### config.mk
export PLATFORM = ihp-sg13g2
export DESIGN_NAME = agg_sram_writer
export DESIGN_NICKNAME = d
export VERILOG_FILES = /design/src/rtl/agg_sram_pkg.sv /design/src/rtl/agg_line_buffer.sv /design/src/rtl/agg_sram_writer.sv
export SDC_FILE = /design/constraint.sdc
export NUM_CORES = 1
export LEC_CHECK = 0
export BUFFER_PORTS_ARGS = -buffer_cell sg13g2_buf_2
export CORE_UTILIZATION = 30
export CTS_CLUSTER_SIZE = 6
export DETAILED_ROUTE_END_ITERATION = 10
export GPL_TIMING_DRIVEN = 0
export MAX_ROUTING_LAYER = Metal4
export SLEW_MARGIN = 25
export SYNTH_ARGS = -nofsm -noshare
export SYNTH_HDL_FRONTEND = slang
export SYNTH_SLANG_ARGS = --single-unit
### constraint.sdc
create_clock -name clk -period 3.7 [get_ports clk]
set_input_delay 0.185 -clock clk [delete_from_list [all_inputs] [get_ports clk]]
set_output_delay 0.185 -clock clk [all_outputs]
set_load 0.02 [all_outputs]
### src/rtl/agg_sram_pkg.sv
// agg_sram_pkg: shared widths, line type and write-FSM state for the SRAM write aggregator
package agg_sram_pkg;
  localparam int DATA_WIDTH = 16;
  localparam int FETCH_WIDTH = 4;
  localparam int ADDR_WIDTH = 8;
  typedef logic [FETCH_WIDTH-1:0][DATA_WIDTH-1:0] line_t;
  typedef enum logic {IDLE, WRITE} wr_state_t;
endpackage

### src/rtl/agg_line_buffer.sv
// agg_line_buffer: one FETCH_WIDTH-word line with word write, pending flag and release-to-zero
module agg_line_buffer import agg_sram_pkg::*; #(
  parameter int DATA_WIDTH = agg_sram_pkg::DATA_WIDTH,
  parameter int FETCH_WIDTH = agg_sram_pkg::FETCH_WIDTH
) (
  input  logic clk,
  input  logic rst_n,
  input  logic clk_en,
  input  logic clear,
  input  logic wr_en,
  input  logic [$clog2(FETCH_WIDTH)-1:0] widx,
  input  logic [DATA_WIDTH-1:0] wdata,
  input  logic close,
  input  logic rel,
  output logic pending,
  output logic [FETCH_WIDTH-1:0][DATA_WIDTH-1:0] line
);
  always_ff @(posedge clk or negedge rst_n)
    if (!rst_n) begin
      line <= '0;
      pending <= 1'b0;
    end else if (clk_en) begin
      if (clear || rel) begin
        line <= '0;
        pending <= 1'b0;
      end else begin
        if (wr_en) line[widx] <= wdata;
        if (close) pending <= 1'b1;
      end
    end
endmodule

### src/rtl/agg_sram_writer.sv
// agg_sram_writer: packs a 16-bit word stream into double-buffered 4-word lines and writes them to the SRAM bank
module agg_sram_writer import agg_sram_pkg::*; #(
  parameter int DATA_WIDTH = agg_sram_pkg::DATA_WIDTH,
  parameter int FETCH_WIDTH = agg_sram_pkg::FETCH_WIDTH,
  parameter int ADDR_WIDTH = agg_sram_pkg::ADDR_WIDTH
) (
  input  logic clk,
  input  logic rst_n,
  input  logic clk_en,
  input  logic [ADDR_WIDTH-1:0] start_addr,
  input  logic clear,
  input  logic [DATA_WIDTH-1:0] data_in,
  input  logic data_in_valid,
  output logic data_in_ready,
  input  logic flush,
  input  logic mem_wr_grant,
  output logic [ADDR_WIDTH-1:0] mem_addr_in_bank,
  output logic mem_cen_in_bank,
  output logic mem_wen_in_bank,
  output logic [FETCH_WIDTH-1:0][DATA_WIDTH-1:0] mem_data_in_bank,
  output logic [15:0] lines_written,
  output logic busy
);
  localparam int IW = $clog2(FETCH_WIDTH);
  wr_state_t state, state_nxt;
  logic [IW-1:0] widx;
  logic fsel, dsel, accept, last, close, fire;
  logic [1:0] pend;
  logic [FETCH_WIDTH-1:0][DATA_WIDTH-1:0] bufs [2];
  logic [ADDR_WIDTH-1:0] wr_ptr;
  assign data_in_ready = clk_en & ~pend[fsel] & ~clear;
  assign accept = data_in_valid & data_in_ready;
  assign last = widx == IW'(FETCH_WIDTH - 1);
  assign close = clk_en & ~clear & ((accept & last) | (flush & (accept | (widx != '0))));
  assign fire = mem_cen_in_bank & mem_wr_grant & ~clear;
  assign busy = (widx != '0) | (|pend);
  for (genvar b = 0; b < 2; b++) begin : g_buf
    agg_line_buffer #(.DATA_WIDTH(DATA_WIDTH), .FETCH_WIDTH(FETCH_WIDTH)) u_buf (
      .clk(clk),
      .rst_n(rst_n),
      .clk_en(clk_en),
      .clear(clear),
      .wr_en(accept & (fsel == 1'(b))),
      .widx(widx),
      .wdata(data_in),
      .close(close & (fsel == 1'(b))),
      .rel(fire & (dsel == 1'(b))),
      .pending(pend[b]),
      .line(bufs[b])
    );
  end
  always_ff @(posedge clk or negedge rst_n)
    if (!rst_n) begin
      widx <= '0;
      fsel <= 1'b0;
      dsel <= 1'b0;
      wr_ptr <= '0;
      lines_written <= '0;
    end else if (clk_en) begin
      if (clear) begin
        widx <= '0;
        fsel <= 1'b0;
        dsel <= 1'b0;
        wr_ptr <= start_addr;
        lines_written <= '0;
      end else begin
        widx <= close ? '0 : accept ? widx + 1'b1 : widx;
        fsel <= fsel ^ close;
        dsel <= dsel ^ fire;
        wr_ptr <= wr_ptr + ADDR_WIDTH'(fire);
        lines_written <= lines_written + 16'(fire & ~&lines_written);
      end
    end
  always_ff @(posedge clk or negedge rst_n)
    if (!rst_n) state <= IDLE;
    else state <= state_nxt;
  always_comb begin
    state_nxt = !clk_en ? state :
                clear ? IDLE :
                fire ? ((pend[~dsel] | (close & (fsel != dsel))) ? WRITE : IDLE) :
                (close & (state == IDLE)) ? WRITE : state;
  end
  always_comb begin
    mem_cen_in_bank = clk_en & (state == WRITE);
    mem_wen_in_bank = mem_cen_in_bank;
    mem_addr_in_bank = wr_ptr;
    mem_data_in_bank = bufs[dsel];
  end
endmodule

==> results.txt, run 1 <==
* Commonest non-fill, non-tap cells in the layout: o21ai_1, dfrbpq_1, nand2_1
- The number of max-fanout violations in the final report is 1.
- Horizontal die dimension: 249 um
- Setup repair after global routing left no endpoint under its margin.
- Clock period minus worst slack: just over 2 ns
- Clock latency at the later pin of the worst-skew pair: roughly 0.38 ns
- Violations in the final reports: fanout limit
* Capture endpoint of the worst hold path: mem_addr_in_bank[6]$_DFFE_PN0P_
- Post-synthesis sequential area ratio: around 56%
* Global-route wire length before repair: just under 50 mm
- Largest net degree at the start of global routing: 17
- Summed over all instances, the cell type with the most area after synthesis is dfrbpq_1.
- Synthesized instance count: between 700 and 800
* Total clock sinks: between 150 and 200
- After detailed routing, the average wire length per cell comes to about 33 um.
- The initial antenna violation count came to 0.
* Post-Syn Nets: about 800
- Of all nets on the critical path, the largest fanout is 8.
- CP cell instances: buf_2, buf_1, buf_1, buf_1, buf_1, mux2_1, buf_2
- Area occupied by registers: 0.00779 mm^2
- Counting flops and latches in the post-synthesis netlist gives 159.
- Site Rows: between 50 and 60
- At the placement stage, the worst setup path has a slack of 1.91 ns.
* CP Data Arrival Time: approximately 1.9 ns
- The number of global-route vias before repair is around 6.8k.
- In this run, placement finished with an instance count of between 900 and 1k.
- Fin nets: around 1k
- The worst-case IR drop observed on VDD is about 3.3 mV.
- CP startpoint kind: register
* Library cell contributing the largest single delay on the critical path: buf_1
- After filler insertion, the fill cell instance count of the layout stands at 2838.
- Area of the placeable core: about 0.045 mm^2
* Top cell type's share of synthesized area: a little under three fifths
- Counting the buffers created by CTS gives between 40 and 50.
- Worst min-delay path category: in2reg
- In this run the mean area of a mapped cell was around 18 um^2.
* Total standard cell area after synthesis: between 0.01 and 0.015 mm^2
* Main synth FF type: dfrbpq_1
- Summed over all failing endpoints, the final setup total negative slack is 0 ns.
* Via density per instance: roughly 6.3
* Share of layout cells above drive strength 1: about a fifth
- The number of different library cells used by synthesis comes to 36.
- The routed design has ~32 mm of wire.
- TritonCTS clock tree: built
- Counting instances, the worst hold path has a depth of 3.
* Routability congestion estimate: 0.643
- Leaving out fill and tap cells, the most frequent cell in the layout is o21ai_1.
- P per Cell Area: approximately 270 mW/mm^2
- STA classifies the critical path endpoint as a primary output.
- Slew margin rel.: between 80% and 90%
- Post-route worst setup slack: ~1.7 ns
* Placed wire-length estimate: around 25 mm
* Ranking of synthesized cells by area: dfrbpq_1, o21ai_1, mux2_1, nand2_1, buf_1
* Taps Inserted: 0
* Count of H-tree levels built during CTS: 5
- Leftover overflow at the end of global routing: 0
* F_max: 492 MHz
- Die extent in y: 249 um
- CTS clock-pin slew for the worst setup and hold paths: around 0.03 ns
- IO Port Bufs: 119
* Maximum Capacitance Violations: 0
- Vias: 6281
- Footprint of the multi-input gates: about 0.0052 mm^2
- Area added between synthesis and finish: 22.1%
- Antenna cells: 0
- Leak pwr: 1890 nW
- The detail route stage leaves a number of antenna-violating nets equal to 0.
* Final core utilization: 37.2%
- Origin of the worst min-delay path: start_addr[6]
* Worst setup skew after layout: around 0.023 ns
- Count of warnings emitted by yosys: 1
- The worst register-to-register path begins at state$_DFFE_PN0P_.
* Setup violators final: 0
- For this run, the slowest stage of the critical path takes ~0.28 ns.
* Non-filler cells, final: between 900 and 1k
- The floorplan step defined a die boundary enclosing 0.0622 mm^2.
* Maximum clock insertion buffer count: 3
- around 120 I/O pins were placed.
- For the pin with the worst max-slew slack, the measured transition is just under 0.3 ns.
- End of the worst register-to-register path: g_buf[0].u_buf.line[43]$_DFFE_PN0P_
* Worst reg-to-reg path cell count: 8
* Clock Tree Root: buf_8
- Global routing used under 10% of the available tracks across all layers.
* Drt pass-1 iters: 4
- By startpoint and endpoint, the worst setup path is classified as reg2out.
- Data on the critical path is required at its endpoint by about 3.5 ns.
* Period Utilization, post-route: a little over half
* DRC marker count from the first detailed-route iteration: 273
- The run finished, with violations left.
- The number of endpoints with negative hold slack in the final report is 0.
- Max-slew violation count: 0
* Starting density of the core: a little under a third
- Flop2flop setup slack: between 2 and 2.5 ns
* Most used cell along the critical path: buf_1
* Remaining DRCs: 0
[area by class of cell]
cell class	count	area share [%]
buffer	56	3.63
clock buffer	49	8.93
clock inverter	1	0.0323
inverter	32	1.08
multi-input combinational	516	30.9
sequential	159	46.3
timing repair buffer	181	9.14
[metal layers]
metal | wire length [um] | GRT usage, % | vias up
Metal1 | - | - | 3192
Metal3 | 15700 | 12.0 | 68
Metal2 | 16400 | 15.5 | 3021
Metal5 | 0 | - | -
Metal4 | 184 | 0 | 0
[flip-flops by register name (all words and copies together) (netlist names)]
name / flops
g_buf.u_buf.line: 128
lines_written: 16
mem_addr_in_bank: 8
g_buf.u_buf.pending: 2
widx: 2
dsel: 1
fsel: 1
state: 1
[stage by stage]
stage               power [mW]  instance area, um^2  hold slack, ns
floorplan                 2.62                13800           0.262
global placement          2.74                14900           0.271
detailed placement        2.76                15300           0.275
CTS                       4.62                16800          0.0146
global route              4.73                16800          0.0368
finish                    4.62                16800          0.0379
[cell usage after synthesis, types with 2 or more instances]
cell,n
xnor2_1,2
or4_1,3
nand2_2,7
a21oi_1,16
nor2_1,14
buf_2,16
or3_1,3
dfrbpq_1,159
a21o_1,8
nand3b_1,2
o21ai_1,160
buf_8,4
and4_1,2
nand3_1,10
nand2_1,148
nor3_1,11
buf_4,10
buf_1,25
nand4_1,3
nor4_1,10
nor4_2,2
or2_1,3
nor2b_1,11
inv_1,30
and2_1,7
a221oi_1,2
mux2_1,68
a22oi_1,6
nand2b_1,11
and3_1,4
[cell families after synthesis]
kind of cell | Yosys count | share of synthesized area, %
AO/OA/AOI/OAI | 192 | 13.0
flip-flops | 159 | 56.5
multiplexers | 68 | 8.95
AND/OR/NAND/NOR | 253 | 15.5
XOR/XNOR | 3 | 0.316
buffers and inverters | 88 | 5.75
[repair_timing]
item                                   in CTS  in global routing
gates resized for setup                     0                  0
endpoints found under the hold margin       1                  0
setup buffers                               0                  0
hold buffers                                1                  0
[worst max-delay path by stage]
stage                     slack, ns                         start  cells past startpoint                                  end
after floorplan                2.36  lines_written[5]$_DFFE_PN0P_                      6        lines_written[14]$_DFFE_PN0P_
after global placement         1.26                         rst_n                      1  g_buf[0].u_buf.line[40]$_DFFE_PN0P_
after detailed placement       1.91                         clear                      9  g_buf[0].u_buf.line[43]$_DFFE_PN0P_
after CTS                      1.64              dsel$_DFFE_PN0P_                      7                 mem_data_in_bank[50]
after global routing           1.55              dsel$_DFFE_PN0P_                      7                 mem_data_in_bank[50]
final                          1.67              dsel$_DFFE_PN0P_                      7                 mem_data_in_bank[50]
[where the power goes]
group / internal (mW) / switching, mW
sequential: 2.40 / 0.0220
combinational: 0.122 / 0.198
clock: 1.28 / 0.594
[critical path, delay by kind of cell, from the launching register on]
kind | cells | cell delay, ns
buffers and inverters | 6 | 1.04
flip-flops | 1 | 0.17
multiplexers | 1 | 0.27
Power figures use the tool's default switching activity.
==> run 2: changes to the inputs <==
clock period = 1.73 ns   (was 3.7 ns; I/O delays follow)
==> run 2 against run 1 <==
The run still ends with fanout limit unresolved. Count of clock-buffer cells in the layout is the same. Non-clock buffer count up 20. Sequential power rose by 110%. Highest routed layer unchanged. Hold slack lost 0.020 ns. Combinational power is 120% higher. Cell area rose by 1.7%. Clock skew down 0.0013 ns. First-iteration DRC count shrank 8.1%.
==> results.txt, run 2 (synthesis gave the netlist of run 1 again) <==
- Static timing analysis puts the maximum clock frequency at between 600 and 700 MHz.
- Number of buffers created by CTS: 49 (unchanged)
- The final HPWL from detailed placement is 24.8 mm (unchanged).
- Horizontal die dimension: 249 um (unchanged)
* Hold WS: 0.0178 ns (was 0.0379 ns)
- Die extent in y: 249 um (unchanged)
- Hold Violations, Final: 0 (unchanged)
- The maximum number of pins on one net before global-route repair came to 17 (unchanged).
- The transition time at the pin with the least slew margin is 0.292 ns (was 0.298 ns).
* Most used cell along the critical path: buf_2 (was buf_1)
- Taps Inserted: 0 (unchanged)
- The internal power contribution is 8.15 mW (was 3.80 mW).
- Period Utilization, post-route: 94.9%
- Worst min-delay path category: in2reg (unchanged)
* CTS clock-pin slew for the worst setup and hold paths: 0.03 ns (about the same)
- Family with the most delay on the worst path: buffers and inverters (unchanged)
* Area added between synthesis and finish: 24.2% (was 22.1%)
- The nature of the critical path startpoint is a register (unchanged).
* Top register by number of flip-flops: g_buf.u_buf.line (unchanged)
* P per Cell Area: 578 mW/mm^2 (was 274 mW/mm^2)
- The final setup violation count came to 0 (unchanged).
* Clock latency at the later pin of the worst-skew pair: 0.38 ns (about the same)
- CP cell instances: buf_2, buf_1, buf_4, buf_1, buf_2, mux2_1, buf_2 (was buf_2, buf_1, buf_1, buf_1, buf_1, mux2_1, buf_2)
* DRC marker count from the first detailed-route iteration: 251 (was 273)
- The buffer and inverter count on the worst path came to 6 (unchanged).
* Area of the placeable core: 0.0453 mm^2 (unchanged)
* Worst-path maximum fanout: 8 (unchanged)
- Max reg flops: 128 (unchanged)
- Wl on Metal2: 16.1 mm (was 16.4 mm)
- The number of I/O port buffers came to 119 (unchanged).
- Filler cells: 2820 (was 2838)
- The count of antenna diodes in the layout is 0 (unchanged).
- The post-route total power was 9.89 mW (was 4.62 mW).
- Max-fanout violation count: 1 (unchanged)
- The delay of the slowest cell on the worst path was 0.23 ns (was 0.28 ns).
- Power share of the sequential group: 52.3% (was 52.4%)
* Share of layout cells above drive strength 1: 22.1% (was 21.3%)
* TNS Setup: 0 ns (unchanged)
* Max rail drop VDD: 7.09 mV (was 3.31 mV)
- The total iterations of the first detailed-routing run was 4 (unchanged).
* Slew margin rel.: 88.4% (was 88.1%)
- The top-level port count came to 123 (unchanged).
* Clock Power Share: 40.5% (was 40.7%)
- The global-route usage over all layers is 9.42% (was 9.39%).
- Commonest non-fill, non-tap cells in the layout: o21ai_1, dfrbpq_1, nand2_1 (unchanged).
* Run status: finished with violations (unchanged)
* Maximum clock insertion buffer count: 3 (unchanged)
* Number of cells in the design after placement: 943 (unchanged)
- The total count of max-transition violations in the final report came to 0 (unchanged).
- The CTS sink count is 159 (unchanged).
- Global-route wire length before repair: 48.7 mm (was 48.5 mm)
- Leftover overflow at the end of global routing: 0 (unchanged)
* Violations in the final reports: fanout limit (unchanged)
- Remaining DRCs: 0 (unchanged)
- The routed length on Metal3 was 15.8 mm (was 15.7 mm).
- Antenna viol nets, final: 0 (unchanged)
- The number of maximum-capacitance constraint violations is 0 (unchanged).
- Clock period minus worst slack: about 1.6 ns
* Area occupied by registers: 0.00779 mm^2 (unchanged)
- The cell with the largest stage delay on the worst path was mux2_1 (was buf_1).
- Logic pwr share: 7.2% (was 6.9%)
- The global placer's final weighted congestion is 0.643 (unchanged).
- RSZ-0062 raised after global routing: no (unchanged)
- Fin nets: 1046 (was 1026)
- The worst clock skew on the final layout was 0.0213 ns (was 0.0226 ns).
- The Metal4 wire length is 496 um (was 184 um).
- Sw Ratio: 17.6% (about the same)
* Total length of routed wires: 32.4 mm (was 32.3 mm)
* Count of H-tree levels built during CTS: 5 (unchanged)
* Die ar.: 0.0622 mm^2 (unchanged)
* Average wire length per cell after detail routing: 32.0 um (was 32.5 um)
- The footprint of the multi-input gates was 0.00521 mm^2 (unchanged).
- The initial cell density of the core came to 30.4% (unchanged).
* Data required time of the critical path: 1.64 ns (was 3.51 ns)
- Switching power summed over all nets: 1.74 mW (was 814 uW)
* Critical path endpoint category: primary output (unchanged)
- Most common cell after layout, fill and taps aside: o21ai_1 (unchanged)
- The initial antenna violation count is 0 (unchanged).
* TritonCTS clock tree: built (unchanged)
- Number of global-route vias before repair: 6877 (was 6835)
- CP Data Arrival Time: 1.55 ns (was 1.85 ns)
- Leak pwr: 1880 nW (was 1890 nW)
* Non-filler cells, final: 1014 (was 994)
- CP Class: reg2out (unchanged)
- The number of placement rows came to 56 (unchanged).
- Via density per instance: 6.29 (was 6.32)
* Vias: 6374 (was 6281)
- Clock Tree Root: buf_8 (unchanged)
- The end-of-flow core utilization is 37.8% (was 37.2%).
-- run 2: worst min-delay path, cell delays in order --
cell	delay, ns
buf_16	0.05
nor2b_1	0.03
mux2_1	0.10
a21o_1	0.07
-- run 2: what timing repair did --
item                       in CTS  in global routing
pin swaps                       0                  3
hold endpoints to repair       10                  0
setup endpoints to repair      48                 57
resized for setup              11                  6
setup buffers                   0                 11
hold buffers                   10                  0
-- run 2: per-layer routing --
layer,up-vias,share of wire [%],GRT usage (%)
Metal5,-,0,-
Metal3,87,49,12.0
Metal2,3055,50,15.6
Metal1,3232,-,-
Metal4,0,1.5,0
-- run 2: path summary, 6_finish.rpt --
check,from,to,slack [ns],depth (start not counted)
max in group asynchronous,rst_n,g_buf[0].u_buf.line[60]$_DFFE_PN0P_,0.83,5
worst min register to register,g_buf[0].u_buf.line[41]$_DFFE_PN0P_,g_buf[0].u_buf.line[41]$_DFFE_PN0P_,0.28,2
worst min-delay path,clear,lines_written[13]$_DFFE_PN0P_,0.02,4
min in group asynchronous,rst_n,widx[1]$_DFFE_PN0P_,0.09,2
worst max-delay path,dsel$_DFFE_PN0P_,mem_data_in_bank[18],0.09,7
worst max register to register,widx[1]$_DFFE_PN0P_,g_buf[0].u_buf.line[13]$_DFFE_PN0P_,0.20,10
-- run 2: layout make-up --
| type | count | area share (%) |
|---|---|---|
| timing repair buffer | 201 | 10.6 |
| sequential | 159 | 45.5 |
| clock buffer | 49 | 8.78 |
| buffer | 56 | 3.60 |
| clock inverter | 1 | 0.0318 |
| multi-input combinational | 516 | 30.4 |
| inverter | 32 | 1.06 |
-- run 2: through the flow --
stage,setup slack (ns),cell area (um^2)
global placement,-0.609,14900
floorplan,0.393,13800
detailed placement,0.0412,15300
CTS,0.0213,17000
global route,0.00167,17100
finish,0.0889,17100
-- run 2: power by group through the flow --
| stage | Sequential [mW] | Clock (mW) | Combinational (mW) |
|---|---|---|---|
| 6_report | 5.17 | 4.01 | 0.709 |
| 5_1_grt | 5.18 | 4.20 | 0.773 |
| 4_1_cts | 5.17 | 4.02 | 0.711 |
| 2_1_floorplan | 5.22 | 0 | 0.376 |
| 3_3_place_gp | 5.23 | 0 | 0.637 |
| 3_5_place_dp | 5.21 | 0 | 0.687 |
==> run 3: changes to the inputs <==
BUFFER_PORTS_ARGS = unset   (was -buffer_cell sg13g2_buf_2)
DONT_BUFFER_PORTS = 1   (was unset)
clock period = 1.5 ns   (was 1.73 ns; I/O delays follow)
==> run 3 against run 2 <==
The flow finishes with violations (hold timing, fanout limit). Hold slack got worse by 0.15 ns. Setup slack worse by 0.040 ns. Critical path depth down 1. First-iteration DRC count increased by 2.8%. Critical path type is now reg2reg.
==> results.txt, run 3 (synthesis gave the netlist of run 1 again) <==
- The final HPWL from detailed placement is 22.3 mm (was 24.8 mm).
- The wire length of the first global-routing pass came to 46.0 mm (was 48.7 mm).
- Max rail drop VDD: 11.5 mV (was 7.09 mV)
* Max-fanout violation count: 3 (was 1)
- The number of placement rows came to 56 (unchanged).
- Area added between synthesis and finish: 19.2% (was 24.2%)
* Die extent in y: 249 um (unchanged)
* DRC marker count from the first detailed-route iteration: 258 (was 251)
- The worst endpoint data arrival time was 1.70 ns (was 1.55 ns).
- Top register by number of flip-flops: g_buf.u_buf.line (unchanged)
- The final standard cell area without fillers came to 0.0164 mm^2 (was 0.0171 mm^2).
* Routability congestion estimate: 0.652 (was 0.643)
* Critical path endpoint category: register (was primary output)
- The top-level port count is 123 (unchanged).
- The routed length on Metal3 is 15.6 mm (was 15.8 mm).
- The die boundary width is 249 um (unchanged).
- The initial antenna violation count is 0 (unchanged).
* Logic pwr share: 6.5% (was 7.2%)
* F_max: between 600 and 700 MHz
- The delay of the slowest cell on the worst path was 0.25 ns (was 0.23 ns).
- Library cell contributing the largest single delay on the critical path: dfrbpq_1 (was mux2_1)
* CTS clock-pin slew for the worst setup and hold paths: 0.03 ns (about the same)
- Area occupied by registers: 0.00779 mm^2 (unchanged)
* Wl on Metal2: 15.8 mm (was 16.1 mm)
- The number of flip-flops under the largest register name is 128 (unchanged).
- The total count of max-transition violations in the final report came to 0 (unchanged).
- The maximum number of pins on one net before global-route repair came to 133 (was 17).
* TritonCTS clock tree: built (unchanged)
- Design Power: 11.3 mW (was 9.89 mW)
- Slew at the pin closest to its max-slew limit: 0.589 ns (was 0.292 ns)
* Family with the most delay on the worst path: simple AND/OR/NAND/NOR gates (was buffers and inverters)
* Footprint of the multi-input gates: 0.00528 mm^2 (was 0.00521 mm^2)
- The final layout net count is 929 (was 1046).
* Die ar.: 0.0622 mm^2 (unchanged)
- Clock period minus worst slack: 1.45 ns
- Share of layout cells above drive strength 1: 16.9% (was 22.1%)
* Maximum clock insertion buffer count: 3 (unchanged)
* Drt pass-1 iters: 4 (unchanged)
* Leftover overflow at the end of global routing: 0 (unchanged)
* Number of global-route vias before repair: 6230 (was 6877)
* Total clock sinks: 159 (unchanged)
- Clock latency at the later pin of the worst-skew pair: 0.38 ns (about the same)
- The worst slack on hold paths was -0.129 ns (was 0.0178 ns).
- CP Class: reg2reg (was reg2out)
* Data required time of the critical path: 1.75 ns (was 1.64 ns)
- Number of buffers created by CTS: 49 (unchanged)
- The switching portion of total power came to 17.1% (was 17.6%).
- Maximum Capacitance Violations: 0 (unchanged)
- CP cell instances: buf_8, and4_2, nand3_1, nor4_1, mux2_1, a21o_1 (was buf_2, buf_1, buf_4, buf_1, buf_2, mux2_1, buf_2)
* Taps Inserted: 0 (unchanged)
* Bufs and invs on worst path: 1 (was 6)
- Starting density of the core: 30.4% (unchanged)
- Run status: finished with violations (unchanged)
- TNS Setup: 0 ns (unchanged)
- The final wirelength came to 31.8 mm (was 32.4 mm).
* Area of the placeable core: 0.0453 mm^2 (unchanged)
* Average wire length per cell after detail routing: 35.5 um (was 32.0 um)
* Remaining DRCs: 0 (unchanged)
* Length of routed Metal4 wiring: 393 um (was 496 um)
- Violations in the final reports: hold timing, fanout limit (was fanout limit)
- Leak pwr: 1920 nW (was 1880 nW)
- Period Utilization, post-route: between 90% and 100%
- The master cell of the clock root buffer was buf_8 (unchanged).
* Global Route Usage Sum: 9.02% (was 9.42%)
- The max-slew headroom at the worst pin came to 76.5% (was 88.4%).
- The number of I/O port buffers came to 0 (was 119).
- The cell area after placement was 0.0140 mm^2 (was 0.0153 mm^2).
- The switching power total is 1.93 mW (was 1.74 mW).
- Hold Violations, Final: 94 (was 0)
- The clock network power share is 40.6% (was 40.5%).
- The count of antenna diodes in the layout came to 0 (unchanged).
- The worst clock skew on the final layout is 0.0175 ns (was 0.0213 ns).
- The path type of the worst min-delay path is in2async (was in2reg).
- The number of nets with antenna violations after routing is 0 (unchanged).
- The final setup violation count is 0 (unchanged).
- The via count of the routed design came to 5908 (was 6374).
- The internal power contribution was 9.38 mW (was 8.15 mW).
- The layout filler cell count was 2816 (was 2820).
- The via-per-instance ratio is 6.59 (was 6.29).
- The sequential cell fraction of total power came to 52.9% (was 52.3%).
* P per Cell Area: 689 mW/mm^2 (was 578 mW/mm^2)
- The depth of the CTS H-tree was 5 (unchanged).
- The largest driver fanout on the critical path is 7 (was 8).
- Commonest non-fill, non-tap cells in the layout: o21ai_1, dfrbpq_1, nand2_1 (unchanged)
- The nature of the critical path startpoint is a register (unchanged).
- Most common cell after layout, fill and taps aside: o21ai_1 (unchanged)
run 3: cell types whose count changed in the layout (fill, tap and decap cells not counted), sizes merged:
cell,delta
buf,-142
dlygate4sd3,+25
run 3: repair_timing:
action	CTS	global route
resized for setup	51	19
hold endpoints to repair	146	10
hold buffers	30	5
setup buffers	3	8
pin swaps	3	4
endpoints found under the setup margin	74	87
run 3: power by group through the flow:
stage	logic [mW]	registers (mW)	clock network (mW)
global placement	0.570	6.04	0
detailed placement	0.605	6.04	0
global route	0.797	6.00	4.82
finish	0.733	5.99	4.60
floorplan	0.434	6.02	0
CTS	0.698	5.99	4.63
run 3: final cells by class:
class / count / area share (%)
inverters: 32 / 1.12
plain buffers: 56 / 3.84
clock buffers: 49 / 9.15
flip-flops and latches: 159 / 47.4
repair buffers: 84 / 6.31
clock inverters: 1 / 0.0331
multi-input cells: 516 / 32.1
run 3: worst paths after layout:
check / start / to / slack (ns) / cells after the start
worst max-delay path: lines_written[5]$_DFFE_PN0P_ / lines_written[12]$_DFFE_PN0P_ / 0.05 / 6
worst min-delay path: rst_n / g_buf[0].u_buf.line[31]$_DFFE_PN0P_ / -0.13 / 0
worst max register to register: lines_written[5]$_DFFE_PN0P_ / lines_written[12]$_DFFE_PN0P_ / 0.05 / 6
worst min register to register: g_buf[0].u_buf.line[19]$_DFFE_PN0P_ / g_buf[0].u_buf.line[19]$_DFFE_PN0P_ / 0.28 / 2
max in group asynchronous: rst_n / mem_addr_in_bank[1]$_DFFE_PN0P_ / 0.49 / 4
min in group clk: clear / lines_written[6]$_DFFE_PN0P_ / 0.01 / 4
run 3: routing by layer:
| layer | global-route usage [%] | part of all wire [%] |
|---|---|---|
| Metal4 | 0 | 1.2 |
| Metal5 | - | 0 |
| Metal3 | 11.4 | 49 |
| Metal2 | 15.0 | 50 |
run 3: worst register-to-register path, stage by stage, from the launching register on:
cell and delay [ns]:
dfrbpq_1 0.25, buf_8 0.12, and4_2 0.19, nand3_1 0.23, nor4_1 0.24, mux2_1 0.20, a21o_1 0.11
run 3: metrics by stage:
stage          worst slack [ns]  cells  util (%)
2_1_floorplan             0.163    763         -
3_3_place_gp             0.0416    763      30.4
3_5_place_dp             -0.150    797      31.0
4_1_cts                 0.00929    880      35.7
5_1_grt                -0.00760    897      36.3
6_report                 0.0486    897      36.3
